This run uses the IHP SG13G2 PDK with a modified .lib file. The gates' delay, capacitance and power values were changed, so the results differ from those of the original IHP SG13G2. The other PDK files (.lef, .gds, wire RC) are unchanged.

**src/rtl/vc_read_scheduler.sv**
```systemverilog
// Per-input-port VC controller: gates upstream writes into the per-VC
// buffers, picks one non-empty VC per cycle by round-robin subject to
// downstream credits, and returns one credit upstream per flit read.
//
// Handshake: wr_o/rd_o are single-cycle strobes; the buffer acts on them
// at the same posedge. out_valid_o/credit_out_valid_o are one-cycle pulses
// with no back-pressure, aligned with the buffer's registered data_o.
module vc_read_scheduler #(
  parameter int NUM_VC   = 4,
  parameter int VC_DEPTH = 4,
  parameter int VC_W     = $clog2(NUM_VC),
  parameter int CRED_W   = $clog2(VC_DEPTH + 1)
) (
  input  logic              clk,
  input  logic              rst_n,
  input  logic              enable_i,
  input  logic              wr_valid_i,
  input  logic [VC_W-1:0]   wr_vc_i,
  input  logic [NUM_VC-1:0] vc_full_i,
  input  logic [NUM_VC-1:0] vc_empty_i,
  output logic [NUM_VC-1:0] wr_o,
  output logic [NUM_VC-1:0] rd_o,
  output logic              out_valid_o,
  output logic [VC_W-1:0]   out_vc_o,
  input  logic              credit_in_valid_i,
  input  logic [VC_W-1:0]   credit_in_vc_i,
  output logic              credit_out_valid_o,
  output logic [VC_W-1:0]   credit_out_vc_o,
  output logic              overflow_err_o,
  output logic              credit_err_o,
  output logic              idle_o
);

  localparam logic [CRED_W-1:0] CRED_MAX = CRED_W'(VC_DEPTH);
  localparam logic [VC_W:0]     NUM_VC_W = (VC_W+1)'(NUM_VC);

  logic [CRED_W-1:0] cred_q [NUM_VC];
  logic [CRED_W-1:0] cred_d [NUM_VC];
  logic [VC_W-1:0]   rr_ptr_q, rr_ptr_d;
  logic              out_valid_q, out_valid_d;
  logic [VC_W-1:0]   out_vc_q, out_vc_d;
  logic              overflow_err_q, overflow_err_d;
  logic              credit_err_q, credit_err_d;

  logic [NUM_VC-1:0] wr_req;
  logic [NUM_VC-1:0] ret_oh;
  logic [NUM_VC-1:0] elig;
  logic              grant_found;
  logic [VC_W-1:0]   grant_vc;
  logic [VC_W:0]     arb_sum;
  logic [VC_W-1:0]   arb_idx;

  // Decode write requests, credit returns and read eligibility per VC.
  always_comb begin
    wr_req = '0;
    ret_oh = '0;
    elig   = '0;
    for (int v = 0; v < NUM_VC; v++) begin
      wr_req[v] = wr_valid_i & (wr_vc_i == VC_W'(v));
      ret_oh[v] = credit_in_valid_i & (credit_in_vc_i == VC_W'(v));
      elig[v]   = enable_i & ~vc_empty_i[v] & (cred_q[v] != '0);
    end
  end

  // Round-robin search starting at rr_ptr; first eligible VC wins.
  always_comb begin
    grant_found = 1'b0;
    grant_vc    = '0;
    arb_sum     = '0;
    arb_idx     = '0;
    for (int i = 0; i < NUM_VC; i++) begin
      arb_sum = {1'b0, rr_ptr_q} + (VC_W+1)'(i);
      if (arb_sum >= NUM_VC_W) arb_sum = arb_sum - NUM_VC_W;
      arb_idx = arb_sum[VC_W-1:0];
      if (!grant_found && elig[arb_idx]) begin
        grant_found = 1'b1;
        grant_vc    = arb_idx;
      end
    end
  end

  // Strobes to the buffers; full buffers never see a write strobe.
  always_comb begin
    wr_o = wr_req & ~vc_full_i;
    rd_o = grant_found ? (NUM_VC'(1) << grant_vc) : '0;
  end

  // Next-state for pointer, output registers, credits and sticky errors.
  always_comb begin
    rr_ptr_d       = rr_ptr_q;
    out_valid_d    = grant_found;
    out_vc_d       = out_vc_q;
    overflow_err_d = overflow_err_q | (|(wr_req & vc_full_i));
    credit_err_d   = credit_err_q;
    cred_d         = cred_q;
    if (grant_found) begin
      rr_ptr_d = (grant_vc == VC_W'(NUM_VC - 1)) ? '0 : grant_vc + 1'b1;
      out_vc_d = grant_vc;
    end
    for (int v = 0; v < NUM_VC; v++) begin
      // A grant and a return on the same VC cancel out.
      if (ret_oh[v] && !rd_o[v]) begin
        if (cred_q[v] == CRED_MAX) credit_err_d = 1'b1;
        else                       cred_d[v]    = cred_q[v] + 1'b1;
      end else if (rd_o[v] && !ret_oh[v]) begin
        cred_d[v] = cred_q[v] - 1'b1;
      end
    end
  end

  // State registers; reset discards any grant issued in the same cycle.
  always_ff @(posedge clk) begin
    if (!rst_n) begin
      rr_ptr_q       <= '0;
      out_valid_q    <= 1'b0;
      out_vc_q       <= '0;
      overflow_err_q <= 1'b0;
      credit_err_q   <= 1'b0;
      for (int v = 0; v < NUM_VC; v++) cred_q[v] <= CRED_MAX;
    end else begin
      rr_ptr_q       <= rr_ptr_d;
      out_valid_q    <= out_valid_d;
      out_vc_q       <= out_vc_d;
      overflow_err_q <= overflow_err_d;
      credit_err_q   <= credit_err_d;
      for (int v = 0; v < NUM_VC; v++) cred_q[v] <= cred_d[v];
    end
  end

  // Data and upstream credit leave together, so they share one register.
  always_comb begin
    out_valid_o        = out_valid_q;
    out_vc_o           = out_vc_q;
    credit_out_valid_o = out_valid_q;
    credit_out_vc_o    = out_vc_q;
    overflow_err_o     = overflow_err_q;
    credit_err_o       = credit_err_q;
    idle_o             = (&vc_empty_i) & ~out_valid_q;
  end

endmodule
```
**config.mk**
```make
export PLATFORM = ihp-sg13g2
export DESIGN_NAME = vc_read_scheduler
export DESIGN_NICKNAME = d
export VERILOG_FILES = /design/src/rtl/vc_read_scheduler.sv
export SDC_FILE = /design/constraint.sdc
export NUM_CORES = 1
export LEC_CHECK = 0
export ABC_AREA = 1
export BUFFER_PORTS_ARGS = -buffer_cell sg13g2_buf_2
export CAP_MARGIN = 20
export CELL_PAD_IN_SITES_DETAIL_PLACEMENT = 0
export CELL_PAD_IN_SITES_GLOBAL_PLACEMENT = 1
export CORE_MARGIN = 25
export CORE_UTILIZATION = 25
export CTS_CLUSTER_SIZE = 4
export DETAILED_ROUTE_END_ITERATION = 7
export LIB_FILES = /design/modified/sg13g2_stdcell_typ_1p20V_25C.lib
export MAX_ROUTING_LAYER = Metal4
export PLACE_DENSITY = 0.58
export SYNTH_ARGS = -nofsm -noshare
export SYNTH_HDL_FRONTEND = slang
export SYNTH_SLANG_ARGS = --single-unit
export TNS_END_PERCENT = 10
```
**constraint.sdc**
```tcl
create_clock -name clk -period 3.1 [get_ports clk]
set_clock_uncertainty 0.1 [all_clocks]
set_input_delay 0.155 -clock clk [delete_from_list [all_inputs] [get_ports clk]]
set_output_delay 0.155 -clock clk [all_outputs]
set_load 0.02 [all_outputs]
```
**ihp-sg13g2_excerpts/config.mk**
```make
# From ihp-sg13g2/config.mk (excerpt)
# A value set with ?= is a default, which the design's own settings replace.
export DONT_USE_CELLS += \
sg13g2_lgcp_1 \
sg13g2_sighold \
sg13g2_slgcp_1 \
sg13g2_dfrbp_2
export IO_PLACER_V ?= Metal2
export IO_PLACER_H ?= Metal3
export CORE_MARGIN ?= 17.5
export PLACE_DENSITY ?= 0.65
export MIN_ROUTING_LAYER    ?= Metal2
export MAX_ROUTING_LAYER    ?= Metal5
```
**ihp-sg13g2_excerpts/tech.lef**
```lef
# From ihp-sg13g2/lef/sg13g2_tech.lef (excerpt)
LAYER Metal2
  TYPE ROUTING ;
  DIRECTION VERTICAL ;
  PITCH 0.48 ;
  WIDTH 0.20 ;
END Metal2
LAYER Metal3
  TYPE ROUTING ;
  DIRECTION HORIZONTAL ;
  PITCH 0.42 ;
  WIDTH 0.20 ;
END Metal3
LAYER Metal4
  TYPE ROUTING ;
  DIRECTION VERTICAL ;
  PITCH 0.48 ;
  WIDTH 0.20 ;
END Metal4
LAYER Metal5
  TYPE ROUTING ;
  DIRECTION HORIZONTAL ;
  PITCH 0.42 ;
  WIDTH 0.20 ;
END Metal5
# From ihp-sg13g2/lef/sg13g2_stdcell.lef (excerpt)
SITE CoreSite
  CLASS CORE ;
  SIZE 0.48 BY 3.78 ;
END CoreSite
```
**ihp-sg13g2_excerpts/setRC.tcl**
```tcl
# From ihp-sg13g2/setRC.tcl (excerpt)
# kohm/um and pF/um, for estimates until the routed wires are extracted.
set_layer_rc -layer Metal2 -resistance 2.53519E-03 -capacitance 1.69121E-04
set_layer_rc -layer Metal3 -resistance 1.54329E-03 -capacitance 1.82832E-04
set_layer_rc -layer Metal4 -resistance 6.31424E-04 -capacitance 1.66454E-04
set_layer_rc -layer Metal5 -resistance 6.84051E-04 -capacitance 8.57431E-05
set_wire_rc -signal -resistance 2.07259E-03 -capacitance 1.73072E-04
set_wire_rc -clock -resistance 2.48603E-03 -capacitance 1.44812E-04
```
**ihp-sg13g2_excerpts/modified/cells.lib**
```liberty
/* Modified .lib (not the original IHP SG13G2 values) */
/* An excerpt, not the whole library; the values are the modified ones that the flow read. Cells:
   for some kinds of gate, the type with the most instances after synthesis (run 1). It also covers
   part of the worst setup path after layout (run 1). Delay tables are given for some arcs of that
   path, cut to the rows and columns near its slews and loads. Of an arc's conditions, only those
   that set its delay on the path are kept. Further tables are examples, with their first few index
   points only. Other cells, attributes and tables are omitted. */
/* /design/modified/sg13g2_stdcell_typ_1p20V_25C.lib (modified) */
library (sg13g2_stdcell_typ_1p20V_25C) {
  delay_model : table_lookup;
  capacitive_load_unit (1,pf);
  leakage_power_unit : "1pW";
  time_unit : "1ns";
  voltage_unit : "1V";
  input_threshold_pct_fall : 50;
  input_threshold_pct_rise : 50;
  nom_voltage : 1.2;
  output_threshold_pct_fall : 50;
  output_threshold_pct_rise : 50;
  slew_lower_threshold_pct_fall : 20;
  slew_lower_threshold_pct_rise : 20;
  slew_upper_threshold_pct_fall : 80;
  slew_upper_threshold_pct_rise : 80;
  power_lut_template (POWER_7x7ds1) {
    variable_1 : input_transition_time;
    variable_2 : total_output_net_capacitance;
  }
  lu_table_template (TIMING_DELAY_7x7ds1) {
    variable_1 : input_net_transition;
    variable_2 : total_output_net_capacitance;
  }
  power_lut_template (passive_POWER_7x1ds1) {
    variable_1 : input_transition_time;
  }
  cell (sg13g2_a21oi_1) {
    area : 9.072;
    cell_leakage_power : 123.635;
    pin (Y) {
      direction : "output";
      function : "!((A1*A2)+B1)";
      timing () {
        related_pin : "B1";
        timing_sense : negative_unate;
        timing_type : combinational;
        when : "(A1 * !A2)";
        cell_fall (TIMING_DELAY_7x7ds1) {
          index_1 ("0.0186, 0.0966, 0.174");
          index_2 ("0.001, 0.0234");
          values ( \
            "0.0220385, 0.0736096", \
            "0.043608, 0.119318", \
            "0.055086, 0.153469" \
          );
        }
      }
      internal_power () {
        related_pin : "B1";
        rise_power (POWER_7x7ds1) {
          index_1 ("0.0186, 0.0966, 0.174");
          index_2 ("0.001, 0.0234, 0.039");
          values ( \
            "0.00231502, 0.00277691, 0.0027343", \
            "0.00225366, 0.00252001, 0.00256959", \
            "0.00241263, 0.00244099, 0.00250241" \
          );
        }
      }
    }
    pin (A1) {
      direction : "input";
      capacitance : 0.00340573;
    }
    pin (A2) {
      direction : "input";
      capacitance : 0.00344592;
    }
    pin (B1) {
      direction : "input";
      capacitance : 0.00325247;
    }
  }
  cell (sg13g2_and2_1) {
    area : 9.072;
    cell_leakage_power : 71.5572;
    pin (X) {
      direction : "output";
      function : "(A*B)";
      timing () {
        related_pin : "A";
        timing_sense : positive_unate;
        timing_type : combinational;
        cell_rise (TIMING_DELAY_7x7ds1) {
          index_1 ("0.0186, 0.0966, 0.174");
          index_2 ("0.001, 0.0234, 0.039");
          values ( \
            "0.0749162, 0.152643, 0.202027", \
            "0.111291, 0.190117, 0.239415", \
            "0.13516, 0.21492, 0.264474" \
          );
        }
      }
    }
    pin (A) {
      direction : "input";
      capacitance : 0.00289852;
    }
    pin (B) {
      direction : "input";
      capacitance : 0.00289118;
    }
  }
  cell (sg13g2_buf_1) {
    area : 7.2576;
    cell_leakage_power : 59.5712;
    pin (X) {
      direction : "output";
      function : "A";
      timing () {
        related_pin : "A";
        timing_sense : positive_unate;
        timing_type : combinational;
        cell_rise (TIMING_DELAY_7x7ds1) {
          index_1 ("0.0186, 0.0966");
          index_2 ("0.039, 0.0648");
          values ( \
            "0.17478, 0.253901", \
            "0.212163, 0.291159" \
          );
        }
      }
    }
    pin (A) {
      direction : "input";
      capacitance : 0.0027387;
    }
  }
  cell (sg13g2_dfrbpq_1) {
    area : 48.9888;
    cell_leakage_power : 265.468;
    pin (Q) {
      direction : "output";
      function : "IQ";
      timing () {
        related_pin : "CLK";
        timing_sense : non_unate;
        timing_type : rising_edge;
        cell_rise (TIMING_DELAY_7x7ds1) {
          index_1 ("0.0186, 0.0966");
          index_2 ("0.001, 0.0234");
          values ( \
            "0.14537, 0.206047", \
            "0.180311, 0.241523" \
          );
        }
      }
    }
    pin (CLK) {
      direction : "input";
      capacitance : 0.00371137;
      internal_power () {
        rise_power (passive_POWER_7x1ds1) {
          index_1 ("0.0186, 0.0966, 0.174");
          values ( \
            "0.0167911, 0.016204, 0.0162441" \
          );
        }
      }
    }
    pin (D) {
      direction : "input";
      capacitance : 0.00190229;
    }
    pin (RESET_B) {
      direction : "input";
      capacitance : 0.00681612;
    }
    ff (IQ,IQN) {
      clear : "RESET_B'";
      clocked_on : "CLK";
      next_state : "D";
    }
  }
  cell (sg13g2_inv_1) {
    area : 5.4432;
    cell_leakage_power : 60.4831;
    pin (Y) {
      direction : "output";
      function : "!(A)";
      timing () {
        related_pin : "A";
        timing_sense : negative_unate;
        timing_type : combinational;
        cell_rise (TIMING_DELAY_7x7ds1) {
          index_1 ("0.0186, 0.0966, 0.174");
          index_2 ("0.001, 0.0234, 0.039");
          values ( \
            "0.0310527, 0.128194, 0.193487", \
            "0.0601484, 0.192342, 0.260236", \
            "0.0746835, 0.243155, 0.318968" \
          );
        }
      }
    }
    pin (A) {
      direction : "input";
      capacitance : 0.00295347;
    }
  }
  cell (sg13g2_nand2_1) {
    area : 7.2576;
    cell_leakage_power : 44.6851;
    pin (Y) {
      direction : "output";
      function : "!(A*B)";
      timing () {
        related_pin : "A";
        timing_sense : negative_unate;
        timing_type : combinational;
        cell_rise (TIMING_DELAY_7x7ds1) {
          index_1 ("0.0186, 0.0966");
          index_2 ("0.001, 0.0234, 0.039");
          values ( \
            "0.0243083, 0.0929405, 0.139203", \
            "0.046765, 0.138579, 0.186491" \
          );
        }
      }
      internal_power () {
        related_pin : "B";
        rise_power (POWER_7x7ds1) {
          index_1 ("0.0186, 0.0966");
          index_2 ("0.001, 0.0234, 0.039");
          values ( \
            "0.00316495, 0.00340433, 0.00336428", \
            "0.00291743, 0.00318346, 0.00319189" \
          );
        }
      }
    }
    pin (A) {
      direction : "input";
      capacitance : 0.00354969;
    }
    pin (B) {
      direction : "input";
      capacitance : 0.00366309;
    }
  }
  cell (sg13g2_nor2_1) {
    area : 7.2576;
    cell_leakage_power : 77.1189;
    pin (Y) {
      direction : "output";
      function : "!(A+B)";
    }
    pin (A) {
      direction : "input";
      capacitance : 0.00413532;
    }
    pin (B) {
      direction : "input";
      capacitance : 0.00396992;
    }
  }
  cell (sg13g2_nor2b_2) {
    area : 12.7008;
    pin (Y) {
      direction : "output";
      function : "!(A+!B_N)";
      timing () {
        related_pin : "A";
        timing_sense : negative_unate;
        timing_type : combinational;
        cell_rise (TIMING_DELAY_7x7ds1) {
          index_1 ("0.0186, 0.0966");
          index_2 ("0.001, 0.0468");
          values ( \
            "0.0313363, 0.170256", \
            "0.0523314, 0.206288" \
          );
        }
      }
    }
    pin (A) {
      direction : "input";
      capacitance : 0.00771344;
    }
    pin (B_N) {
      direction : "input";
      capacitance : 0.00364544;
    }
  }
  cell (sg13g2_o21ai_1) {
    area : 9.072;
    cell_leakage_power : 84.8488;
    pin (Y) {
      direction : "output";
      function : "!((A1+A2)*B1)";
      timing () {
        related_pin : "A1";
        timing_sense : negative_unate;
        timing_type : combinational;
        cell_rise (TIMING_DELAY_7x7ds1) {
          index_1 ("0.0186, 0.0966");
          index_2 ("0.001, 0.0234");
          values ( \
            "0.0942465, 0.315314", \
            "0.134441, 0.361005" \
          );
        }
      }
    }
    pin (A1) {
      direction : "input";
      capacitance : 0.00404586;
    }
    pin (A2) {
      direction : "input";
      capacitance : 0.00400872;
    }
    pin (B1) {
      direction : "input";
      capacitance : 0.00385156;
    }
  }
  cell (sg13g2_tiehi) {
    area : 7.2576;
    cell_leakage_power : 42.9689;
    pin (L_HI) {
      direction : "output";
      function : "1";
    }
  }
  cell (sg13g2_xnor2_1) {
    area : 14.5152;
    cell_leakage_power : 181.133;
    pin (Y) {
      direction : "output";
      function : "!(A^B)";
      timing () {
        related_pin : "A";
        timing_sense : non_unate;
        timing_type : combinational;
        cell_rise (TIMING_DELAY_7x7ds1) {
          index_1 ("0.0186, 0.0966, 0.174");
          index_2 ("0.001, 0.0234");
          values ( \
            "0.0500444, 0.171502", \
            "0.0753828, 0.201096", \
            "0.0911234, 0.226658" \
          );
        }
      }
    }
    pin (A) {
      direction : "input";
      capacitance : 0.00652128;
    }
    pin (B) {
      direction : "input";
      capacitance : 0.00590244;
    }
  }
}
```
# results with the modified .lib
Word level (Yosys, flattened, before mapping)

Index checks and enable logic that the tools add are counted.

Shift operators: 1
Bitwise gates (word level): 26
$lt $le $gt $ge: 8
Mux-type cells: 42
Add/subtract/negate cells: 16
Reduce and logical (&&, ||, !) cells: 38
Eq/ne operators: 15

Operator list:

| kind                  | number |
|---|---|
| $mux W3               | 12 |
| $mux W2               | 9 |
| $and A1 B1 Y1         | 17 |
| $mux W1               | 16 |
| $add A3 B1 Y3 const B | 4 |
| $eq A3 B3 Y1 const B  | 4 |
| $lt A2 B3 Y1 const B  | 4 |
| $reduce_bool A3 Y1    | 4 |
| $sub A3 B1 Y3 const B | 4 |
| $logic_and A1 B1 Y1   | 11 |
| $logic_not A1 Y1      | 11 |
| $eq A2 B2 Y1 const B  | 5 |
| $ge A3 B3 Y1 const B  | 3 |
| $and A4 B4 Y4         | 2 |
| $bmux W1 S2           | 4 |
| $ne A2 B2 Y1 const B  | 4 |
| $reduce_and A2 Y1     | 4 |
| $reduce_bool A2 Y1    | 4 |
| $sub A2 B1 Y2 const B | 4 |
| $add A2 B2 Y3 const B | 2 |
| $not A1 Y1            | 5 |
| $eq A2 B1 Y1 const B  | 2 |
| $logic_not A2 Y1      | 2 |
| $mux W4               | 1 |
| other kinds (8)       | 8 |

Register bits after elaboration: 19
Output and inout bits: 17
Input bits: 17
Word-level logic and storage cells: 155

Depth between registers and ports, before layout

Gate-level depths: netlist (run 1).

Depth in word-level cells: 26
Mapped depth: 18
Depth with buffers taken out: 18

Worst setup path after synthesis (run 1)

No wires, ideal clock.

Path kind: flip-flop to flip-flop
From: register rr_ptr_q[0]
To: register cred_q[9] (netlist bit)
Period minus slack after synthesis: 1.744 ns
Arrival time: 1.525 ns
Buffers on the path: 1
Setup slack: 1.356 ns
Data required time: 2.880 ns
Cell stages (with the launch flop): 16
Setup time: 0.120 ns
Path through: dfrbpq_1 > buf_16 > xnor2_1 > inv_2 > nand3_1 > nand2_2 > nand2_1 > nand3_1 > a21oi_1 > nand2_2 > inv_2 > nand2_1 > nand2_2 > inv_1 > nand2_1 > a21oi_1

Word-level cells in the longest chain between the ends: 20
Elaborated cells on any way between the ends: 46
Those cells by class: 7 x add/sub; 4 x order compare; 1 x eq/ne; 1 x shift; 22 x mux; 11 x reduce/logical

Ends and longest elaborated chain:

| element                                                                | line | text |
|---|---|---|
| from (decl)                                                            | 39   | `logic [VC_W-1:0] rr_ptr_q, rr_ptr_d;` |
| from (signal assigned)                                                 | 121  | `rr_ptr_q <= rr_ptr_d;` |
| parallel branches: the longest is 15 deep, another holds $add A2 B1 Y3 | -    |  |
| $mux W4 (*)                                                            | 85   | `rd_o = grant_found ? (NUM_VC'(1) << grant_vc) : '0;` |
| via rd_o[0]                                                            | 22   | `output logic [NUM_VC-1:0] rd_o,` |
| $logic_not A1 Y1                                                       | 102  | `if (ret_oh[v] && !rd_o[v]) begin` |
| $logic_and A1 B1 Y1                                                    | 102  |  |
| $ne A2 B2 Y1 (no line) / $reduce_bool A2 Y1 (equally long branches)    | -    |  |
| $reduce_and A2 Y1 (no line)                                            | -    |  |
| to (decl)                                                              | 37   | `logic [CRED_W-1:0] cred_q [NUM_VC];` |

Mark *: on every way through the listed nets, which the timed path passes. The select of a mux whose other input is x is not followed.
A chain may end at the register's enable or synchronous reset.

Worst setup path in the final report (run 1)

From: register rr_ptr_q[0]
To: output rd_o[1]

Word-level cells in the longest chain between the ends: 16
Elaborated cells on any way between the ends: 39
Those cells by class: 7 x add/sub; 4 x order compare; 1 x shift; 21 x mux; 6 x reduce/logical

Ends and longest elaborated chain:

| element                                                                | line |
|---|---|
| parallel branches: the longest is 15 deep, another holds $add A2 B1 Y3 | - |
| $mux W4 (*)                                                            | 85 |
| to (decl)                                                              | 22 |

Every way passes the cells marked *. The select of a mux whose other input is x is not followed.

Use of the excerpt's cells after synthesis (run 1)

Instances and area:

| cell type                     | number | total area (µm²) |
|---|---|---|
| nand2_1                       | 53     | 384.7 |
| inv_1                         | 25     | 136.1 |
| a21oi_1                       | 20     | 181.4 |
| dfrbpq_1                      | 19     | 930.8 |
| nor2_1                        | 13     | 94.3 |
| xnor2_1                       | 7      | 101.6 |
| buf_1                         | 4      | 29.0 |
| o21ai_1                       | 3      | 27.2 |
| nor2b_2                       | 1      | 12.7 |
| and2_1                        | 1      | 9.1 |
| tiehi                         | 1      | 7.3 |
| types not in the excerpt (16) | 95     | 990.7 |
| total                         | 242    | 2904.9 |

Worst setup path after layout (run 1), arc by arc

Loads are pin plus wire capacitance. Wire resistance can move a delay away from a plain table lookup.

Path kind: flip-flop to output port
Clock arrival at the launching flip-flop: 0.2186 ns

Arc by arc:

| cell type | arc      | edge in and out | wire delay to the input (ns) | input transition (ns) | fanout | load capacitance (pF) | cell delay (ns) | output arrival (ns) |
|---|---|---|---|---|---|---|---|---|
| dfrbpq_1  | CLK -> Q | rise -> rise    | 0.0000                       | 0.0503                | 3      | 0.0130                | 0.1922          | 0.4108 |
| buf_1     | A -> X   | rise -> rise    | 0.0001                       | 0.0573                | 8      | 0.0531                | 0.2360          | 0.6468 |
| inv_4     | A -> Y   | rise -> fall    | 0.0007                       | 0.2425                | 7      | 0.0340                | 0.1364          | 0.7839 |
| nand3_1   | B -> Y   | fall -> rise    | 0.0003                       | 0.1018                | 2      | 0.0139                | 0.1118          | 0.8960 |
| nand2_2   | A -> Y   | rise -> fall    | 0.0002                       | 0.0887                | 3      | 0.0166                | 0.0932          | 0.9895 |
| nand2_1   | A -> Y   | fall -> rise    | 0.0001                       | 0.0743                | 2      | 0.0088                | 0.0700          | 1.0596 |
| a21oi_1   | B1 -> Y  | rise -> fall    | 0.0001                       | 0.0598                | 1      | 0.0088                | 0.0558          | 1.1154 |
| nor2_2    | B -> Y   | fall -> rise    | 0.0001                       | 0.0871                | 2      | 0.0099                | 0.0823          | 1.1978 |
| nand2_1   | B -> Y   | rise -> fall    | 0.0001                       | 0.0681                | 1      | 0.0083                | 0.0895          | 1.2874 |
| nor2b_2   | A -> Y   | fall -> rise    | 0.0001                       | 0.0730                | 5      | 0.0432                | 0.1832          | 1.4707 |
| nand2_2   | B -> Y   | rise -> fall    | 0.0005                       | 0.1985                | 5      | 0.0252                | 0.1556          | 1.6268 |
| inv_1     | A -> Y   | fall -> rise    | 0.0002                       | 0.1120                | 1      | 0.0077                | 0.1048          | 1.7317 |
| buf_2     | A -> X   | rise -> rise    | 0.0001                       | 0.0822                | 1      | 0.0231                | 0.1327          | 1.8646 |

Arrival time: 1.8650 ns
Data required time: 2.8450 ns
Setup slack: 0.9800 ns

# results with the modified .lib
==> results of run 1 <==
==> power by group through the flow <==
stage | sequential [mW] | combinational [mW] | clock (mW)
after detailed placement | 0.694 | 0.820 | 0
after global routing | 0.694 | 0.897 | 0.182
final | 0.686 | 0.809 | 0.168
after floorplan | 0.697 | 0.652 | 0
after global placement | 0.694 | 0.821 | 0
after CTS | 0.687 | 0.823 | 0.174
==> routing by layer <==
metal | routed length [um] | global-route usage
Metal5 | 0 | -
Metal4 | 0 | 0
Metal2 | 3278 | 0.08111
Metal3 | 2633 | 0.05651
==> area by class of cell <==
class / instances / area, um^2 / area share
tie: 19 / 137.9 / 0.04093
sequential: 19 / 930.8 / 0.2763
multi-input combinational: 181 / 1669 / 0.4954
inverter: 36 / 223.2 / 0.06624
timing repair buffer: 36 / 321.1 / 0.09532
clock buffer: 6 / 87.09 / 0.02585
==> stage by stage <==
| step | power (mW) | cells |
|---|---|---|
| 5_1_grt | 1.773 | 297 |
| 6_report | 1.663 | 297 |
| 3_5_place_dp | 1.514 | 291 |
| 3_3_place_gp | 1.516 | 291 |
| 4_1_cts | 1.684 | 297 |
| 2_1_floorplan | 1.349 | 260 |
==> logic make-up (layout without fill, tap and decap cells) <==
family                    after synthesis  after routing  synth area share
AOI/OAI and AO/OA                      29             29            0.1018
DFF                                    19             19            0.3204
buffers and inverters                  41             78            0.1024
and+or+nand+nor                       144            144            0.4329
xor gates and xnor gates                8              8           0.03998
other                                   1             19          0.002498
==> synthesized netlist by cell type, drive strengths merged <==
| library cell | number |
|---|---|
| nor2b | 6 |
| tiehi | 1 |
| xnor2 | 7 |
| dfrbpq | 19 |
| nand4 | 5 |
| nand3b | 1 |
| nor4 | 2 |
| and2 | 1 |
| a221oi | 2 |
| nor3 | 10 |
| nand3 | 17 |
| xor2 | 1 |
| nor2 | 24 |
| nand2 | 67 |
| nand2b | 11 |
| inv | 36 |
| a21oi | 24 |
| o21ai | 3 |
| buf | 5 |
==> flip-flops by register name, summed over array words and instances, names as in the netlist <==
register	count
overflow_err_o	1
credit_out_valid_o	1
credit_out_vc_o	2
cred_q	12
credit_err_o	1
rr_ptr_q	2
==> worst min path at each step <==
stage | endpoint | from | cells past startpoint | slack, ps
floorplan | cred_q[2] | rst_n | 1 | 130
global placement | cred_q[8] | cred_q[8] | 2 | 200
detailed placement | cred_q[8] | cred_q[8] | 2 | 200
CTS | cred_q[2] | rst_n | 2 | 40
global route | cred_q[2] | rst_n | 2 | 50
finish | cred_q[2] | rst_n | 2 | 40
==> impl_metrics.json, run 1 <==
{
  "synth-seq-cells": 19,
  "r2r-start": "rr_ptr_q[0]",
  "ir_drop_mv": 3.148,
  "cp-start-kind": "flop",
  "cts_setup_buffers": 0,
  "critPathMaxFanout": 8,
  "setup_slack_ps": 980.0,
  "avgRoutedWirePerCell_um": 19.91,
  "cts_tree": "done",
  "leakagePower_nw": 369.0,
  "clkTransAtPathRegs_ps": 50,
  "antenna_left": 0,
  "slew_viol_final": 0,
  "grt_max_degree": 9,
  "overflow": 0,
  "die-area_um2": 24900,
  "drv_fanout": 0,
  "coreArea_um2": 11330,
  "min_period_ps": 2120,
  "crit_cells": 12,
  "yosysWarnings": 1,
  "status": "finished clean",
  "seqPwrFrac": 0.413,
  "final-hold-violation-count": 0,
  "ioPinCount": 34,
  "synth_area_um2": 2905,
  "setup_viol": 0,
  "critPathKind": "reg2out",
  "row_count": 28,
  "dr.pass1.iters": 4,
  "p_per_area_nw_per_um2": 493.6,
  "viasPerCell": 5.047,
  "cts_resized": 0,
  "post-route-util": 0.2974,
  "holdBufCountCts": 0,
  "worstRegToRegCells": 15,
  "yosys.cell_types.count": 27,
  "cpLargestDelayFamily": "simple AND/OR/NAND/NOR gates",
  "intPower_mw": 1.093,
  "grt_pass1_vias": 1600,
  "post-place-ws_ps": 1006,
  "cp-endpoint": "rd_o[1]",
  "startpoint": "rr_ptr_q[0]",
  "syn_area_per_cell_um2": 12.00,
  "taps": 0,
  "rsz0062_at_grt": "no",
  "grt_pass1_wl_um": 9295,
  "critPathSlowestCell": "buf_1",
  "drive_gt1_frac": 0.2727,
  "tightest_slew_ps": 296.8,
  "synth_top_area_share": 0.3204,
  "layout_common_cells": "nand2_1, buf_2, inv_1",
  "clkLatencyLatePin_ps": 220,
  "grt_usage": 0.04684,
  "finalWirelength_um": 5912,
  "cp_num_buf_inv": 4,
  "drc_errors": 0,
  "yosysSeqAreaShare": 0.3204,
  "slew_headroom": 0.8816,
  "setup-tns-final_ps": 0,
  "clockBufferDepth": 2,
  "nFillCells": 810,
  "synth_cells": 242,
  "io_buffers": 33,
  "required_ps": 2840,
  "crit_chain": "buf_1, inv_4, nand3_1, nand2_2, nand2_1, a21oi_1, nor2_2, nand2_1, nor2b_2, nand2_2, inv_1, buf_2",
  "yosysTopAreaCell": "dfrbpq_1",
  "final_nets": 315,
  "die_width_um": 157.8,
  "crit_arrival_ps": 1860,
  "power_frac_clock": 0.101,
  "critPathMaxStageDelay_ps": 240,
  "rr_endpoint": "cred_q[1]",
  "antenna_found_initial": 0,
  "design_area_um2": 3369,
  "final_common_cell": "nand2_1",
  "placed_area_um2": 3282,
  "drv_cap": 0,
  "p_switching_mw": 0.5700,
  "finalCritPeriodShare": 0.6839,
  "p_sw_frac": 0.3427,
  "power_frac_comb": 0.486,
  "cts-htree-levels": 2,
  "clkSinkCount": 19,
  "via_count": 1499,
  "diodes": 0,
  "ys_top_cells_by_area": "dfrbpq_1, nand2_1, a21oi_1, nand3_1, nand2_2",
  "root_buffer": "buf_4",
  "cts_made_buffers": 5,
  "area_growth_pct": 15.99,
  "hold_class": "in2reg",
  "timing.fmax_mhz": 471.7,
  "initial_utilization": 0.2564,
  "timing.hold.ws_ps": 43.46,
  "place_hpwl_um": 5079,
  "place_congestion": 0.5957,
  "r2r_setup_slack_ps": 990,
  "end_kind": "primary output",
  "die_h_um": 157.8,
  "drt-initial-drc-count": 33
}
Note: power is estimated with default switching activity, not from simulation.
==> inputs of run 2 (changes only) <==
- clock period: 3.1 -> 2.1 ns (I/O delays scaled with it)
# results with the modified .lib
==> impl_metrics.json, run 2 (synthesis gave the netlist of run 1 again) <==
{
  "drc_errors": 0,
  "io_buffers": 33,
  "required_ps": 2100,
  "row_count": 28,
  "clkLatencyLatePin_ps": 220,
  "root_buffer": "buf_4",
  "grt_usage": 0.04888,
  "ioPinCount": 34,
  "drive_gt1_frac": 0.2769,
  "clkTransAtPathRegs_ps": 60,
  "multi_input_area_um2": 1677,
  "final_nets": 325,
  "cp-start-kind": "flop",
  "viasPerCell": 5.212,
  "intPower_mw": 1.665,
  "p_switching_mw": 0.8638,
  "routed-wl-metal3_um": 2695,
  "final_cells": 307,
  "drt-initial-drc-count": 61,
  "grt_pass1_vias": 1643,
  "final-hold-violation-count": 0,
  "largest_register": "cred_q",
  "hold_class": "in2reg",
  "cts-htree-levels": 2,
  "diodes": 0,
  "status": "finished clean",
  "place_hpwl_um": 5061,
  "post-place-ws_ps": 136.5,
  "p_sw_frac": 0.3416,
  "avgRoutedWirePerCell_um": 19.75,
  "ir_drop_mv": 5.117,
  "ff_latch_area_um2": 932.6,
  "timing.fmax_mhz": 516.5,
  "slew_viol_final": 0,
  "place_congestion": 0.5957,
  "placed_cells": 292,
  "taps": 0,
  "via_count": 1600,
  "nFillCells": 791,
  "initial_utilization": 0.2564,
  "coreArea_um2": 11330,
  "cts_tree": "done",
  "tightest_slew_ps": 326.9,
  "drv_cap": 0,
  "antenna_found_initial": 0,
  "dr.pass1.iters": 4,
  "timing.hold.ws_ps": 34.36,
  "finalCritPeriodShare": 0.9219,
  "drv_fanout": 0,
  "leakagePower_nw": 367.7,
  "setup_slack_ps": 164.1,
  "grt_max_degree": 9,
  "end_kind": "flop",
  "die_width_um": 157.8,
  "power_frac_clock": 0.101,
  "p_per_area_nw_per_um2": 726.7,
  "min_period_ps": 1936,
  "critPathKind": "reg2reg",
  "grt_pass1_wl_um": 9813,
  "wl_metal2_um": 3332,
  "area_growth_pct": 19.80,
  "design_area_um2": 3480,
  "largest_register_ffs": 12,
  "crit_arrival_ps": 1940,
  "finalWirelength_um": 6062,
  "die-area_um2": 24900,
  "power_frac_comb": 0.495,
  "setup_viol": 0,
  "power_mw": 2.529,
  "critPathMaxFanout": 5,
  "clockBufferDepth": 2,
  "post-route-util": 0.3072,
  "slew_headroom": 0.8696,
  "layout_common_cells": "nand2_1, buf_2, inv_1",
  "setup-tns-final_ps": 0,
  "wl_metal4_um": 34,
  "cts_made_buffers": 5,
  "rsz0062_at_grt": "yes",
  "antenna_left": 0,
  "clkSinkCount": 19,
  "placed_area_um2": 3290,
  "overflow": 0,
  "die_h_um": 157.8,
  "final_common_cell": "nand2_1",
  "seqPwrFrac": 0.404
}
run 2: final cells by class:
type / instances / share of cell area
multi-input cells: 181 / 0.4818
flip-flops and latches: 19 / 0.2680
repair buffers: 46 / 0.1210
inverters: 36 / 0.06465
tie cells: 19 / 0.03962
clock buffers: 6 / 0.02503
run 2: path summary, 6_finish.rpt:
check,startpoint,end,slack (ps),depth (start not counted)
setup reg to reg,cred_q[3],cred_q[1],160,16
setup / recovery,cred_q[3],cred_q[1],160,16
hold / removal,vc_full_i[1],overflow_err_o,30,3
hold reg to reg,cred_q[8],cred_q[8],210,2
run 2: critical path: stages (launching register included):
cell and delay [ps]:
dfrbpq_1 220, nor2_2 100, nand2_2 90, nand3_1 100
nand2_2 100, nand2_1 70, nand2_1 70, nand2_1 50
nand3_1 140, nand2_2 110, buf_1 110, nor2_2 70
nor2_2 110, nand2b_2 80, and2_1 120, nand2b_1 100
a21oi_1 70
run 2: power groups by stage:
stage / clock network (mW) / registers [mW] / logic, mW
6_report: 0.255 / 1.02 / 1.25
3_3_place_gp: 0 / 1.03 / 1.22
2_1_floorplan: 0 / 1.03 / 0.963
4_1_cts: 0.267 / 1.02 / 1.22
5_1_grt: 0.281 / 1.03 / 1.39
3_5_place_dp: 0 / 1.03 / 1.21
run 2: what timing repair did:
item	CTS	global route
setup endpoints to repair	0	11
hold endpoints to repair	2	0
gates resized for setup	0	4
setup buffers	0	6
hold buffers	3	0
run 2: routing by layer:
metal | vias to the layer above | global-route usage | share of wire
Metal5 | - | - | 0
Metal4 | 0 | 0 | 0.0056
Metal3 | 12 | 0.05737 | 0.44
Metal2 | 694 | 0.08671 | 0.55
Metal1 | 894 | - | -
==> inputs of run 3 (changes only) <==
- BUFFER_PORTS_ARGS: -buffer_cell sg13g2_buf_2 -> default
- DONT_BUFFER_PORTS: default -> 1
- PLACE_DENSITY: 0.58 -> 0.54
- SETUP_SLACK_MARGIN: default -> 0.2
# results with the modified .lib
==> impl_metrics.json, run 3 (synthesis gave the netlist of run 1 again) <==
{
  "status": "finished clean",
  "required_ps": 2100,
  "clockBufferDepth": 2,
  "seqPwrFrac": 0.400,
  "die_h_um": 157.8,
  "timing.fmax_mhz": 510.0,
  "place_congestion": 0.5675,
  "end_kind": "flop",
  "die_width_um": 157.8,
  "root_buffer": "buf_4",
  "cts-htree-levels": 2,
  "intPower_mw": 1.737,
  "grt_pass1_wl_um": 8942,
  "avgRoutedWirePerCell_um": 20.27,
  "grt_usage": 0.04492,
  "area_growth_pct": 21.99,
  "critPathMaxStageDelay_ps": 200,
  "antenna_found_initial": 0,
  "ioPinCount": 34,
  "row_count": 28,
  "p_per_area_nw_per_um2": 750.6,
  "cp_num_buf_inv": 18,
  "clkSinkCount": 19,
  "grt_max_degree": 9,
  "dr.pass1.iters": 4,
  "timing.hold.ws_ps": 11.24,
  "cpLargestDelayFamily": "buffers and inverters",
  "coreArea_um2": 11330,
  "power_frac_clock": 0.095,
  "grt_pass1_vias": 1513,
  "hold_class": "in2reg",
  "setup_slack_ps": 139.0,
  "wl_metal4_um": 113,
  "diodes": 0,
  "initial_utilization": 0.2564,
  "clkTransAtPathRegs_ps": 60,
  "critPathSlowestCell": "dfrbpq_2",
  "largest_register_ffs": 12,
  "crit_arrival_ps": 1960,
  "drv_cap": 0,
  "nFillCells": 803,
  "ir_drop_mv": 4.108,
  "clkLatencyLatePin_ps": 220,
  "p_sw_frac": 0.3467,
  "worst_path_most_repeated_cell": "buf_1",
  "place_hpwl_um": 4922,
  "drc_errors": 0,
  "via_count": 1627,
  "finalWirelength_um": 6345,
  "die-area_um2": 24900,
  "min_period_ps": 1961,
  "cts_made_buffers": 5,
  "rsz0062_at_grt": "yes",
  "largest_register": "cred_q",
  "cp-start-kind": "flop",
  "antenna_left": 0,
  "crit_chain": "buf_1, buf_1, buf_1, buf_1, buf_1, buf_1, buf_1, buf_1, buf_1, buf_1, buf_1, buf_1, buf_1, buf_1, buf_1, buf_1, buf_1, buf_1, nand3_1, a21oi_1",
  "wl_metal2_um": 3837,
  "io_buffers": 0,
  "overflow": 0,
  "drt-initial-drc-count": 73,
  "drive_gt1_frac": 0.2492,
  "power_frac_comb": 0.505,
  "final_common_cell": "nand2_1",
  "critPathKind": "reg2reg",
  "final_nets": 331,
  "drv_fanout": 0,
  "slew_viol_final": 0,
  "routed-wl-metal3_um": 2394,
  "setup_viol": 0,
  "slew_headroom": 0.8052,
  "finalCritPeriodShare": 0.9338,
  "leakagePower_nw": 363.4,
  "layout_common_cells": "nand2_1, buf_1, nand2_2",
  "final-hold-violation-count": 0,
  "p_switching_mw": 0.9221,
  "post-place-ws_ps": 93.49,
  "tightest_slew_ps": 488.5,
  "critPathMaxFanout": 3,
  "viasPerCell": 5.198,
  "cts_tree": "done",
  "taps": 0
}
## run 3: cell types whose count changed in the layout (fill, tap and decap cells not counted), sizes merged
cell         before  now
buf              49   54
dlygate4sd3       3    4
## run 3: per-layer routing
metal,part of all wire,GRT usage
Metal5,0,-
Metal4,0.018,0
Metal3,0.38,0.04604
Metal2,0.60,0.08838
## run 3: timing repair
action	CTS	global route
endpoints found under the hold margin	5	0
hold buffers	4	0
setup endpoints to repair	14	18
gates cloned	0	0
resized for setup	13	15
pin swaps	11	17
setup buffers	9	31
## run 3: final timing paths
kind                  end              start  cells past startpoint  slack (ps)
max             cred_q[7]          cred_q[7]                     20         140
max reg2reg     cred_q[7]          cred_q[7]                     20         140
min          credit_err_o  credit_in_vc_i[1]                      3          10
min reg2reg     cred_q[8]          cred_q[8]                      2         210
## run 3: area by class of cell
class | count | area [um^2] | share of cell area
Multi-Input combinational cell | 181 | 1711 | 0.4828
Sequential cell | 19 | 948.9 | 0.2678
Timing Repair Buffer | 52 | 428.2 | 0.1208
Inverter | 36 | 230.4 | 0.06503
Tie cell | 19 | 137.9 | 0.03891
Clock buffer | 6 | 87.09 | 0.02458
## run 3: power groups by stage
stage | Clock (mW) | Sequential, mW | Combinational (mW)
4_1_cts | 0.261 | 1.06 | 1.19
5_1_grt | 0.276 | 1.07 | 1.46
6_report | 0.253 | 1.06 | 1.34
3_5_place_dp | 0 | 1.07 | 1.10
3_3_place_gp | 0 | 1.07 | 1.10
2_1_floorplan | 0 | 1.03 | 0.963
## run 3: through the flow
stage,cells,setup TNS (ps),area (um^2),util,power (mW)
floorplan,260,0,3035,-,1.991
global placement,263,0,3019,0.2665,2.171
detailed placement,263,0,3019,0.2665,2.165
CTS,282,0,3275,0.2891,2.513
global route,313,-40.88,3544,0.3128,2.814
finish,313,0,3544,0.3128,2.660
## run 3: worst reg2reg max path, stage by stage (launching register included)
cell and delay (ps):
dfrbpq_2 200, buf_1 80, buf_1 70, buf_1 80
buf_1 70, buf_1 80, buf_1 80, buf_1 70
buf_1 80, buf_1 80, buf_1 70, buf_1 70
buf_1 80, buf_1 80, buf_1 70, buf_1 70
buf_1 70, buf_1 70, buf_1 70, nand3_1 90
a21oi_1 90
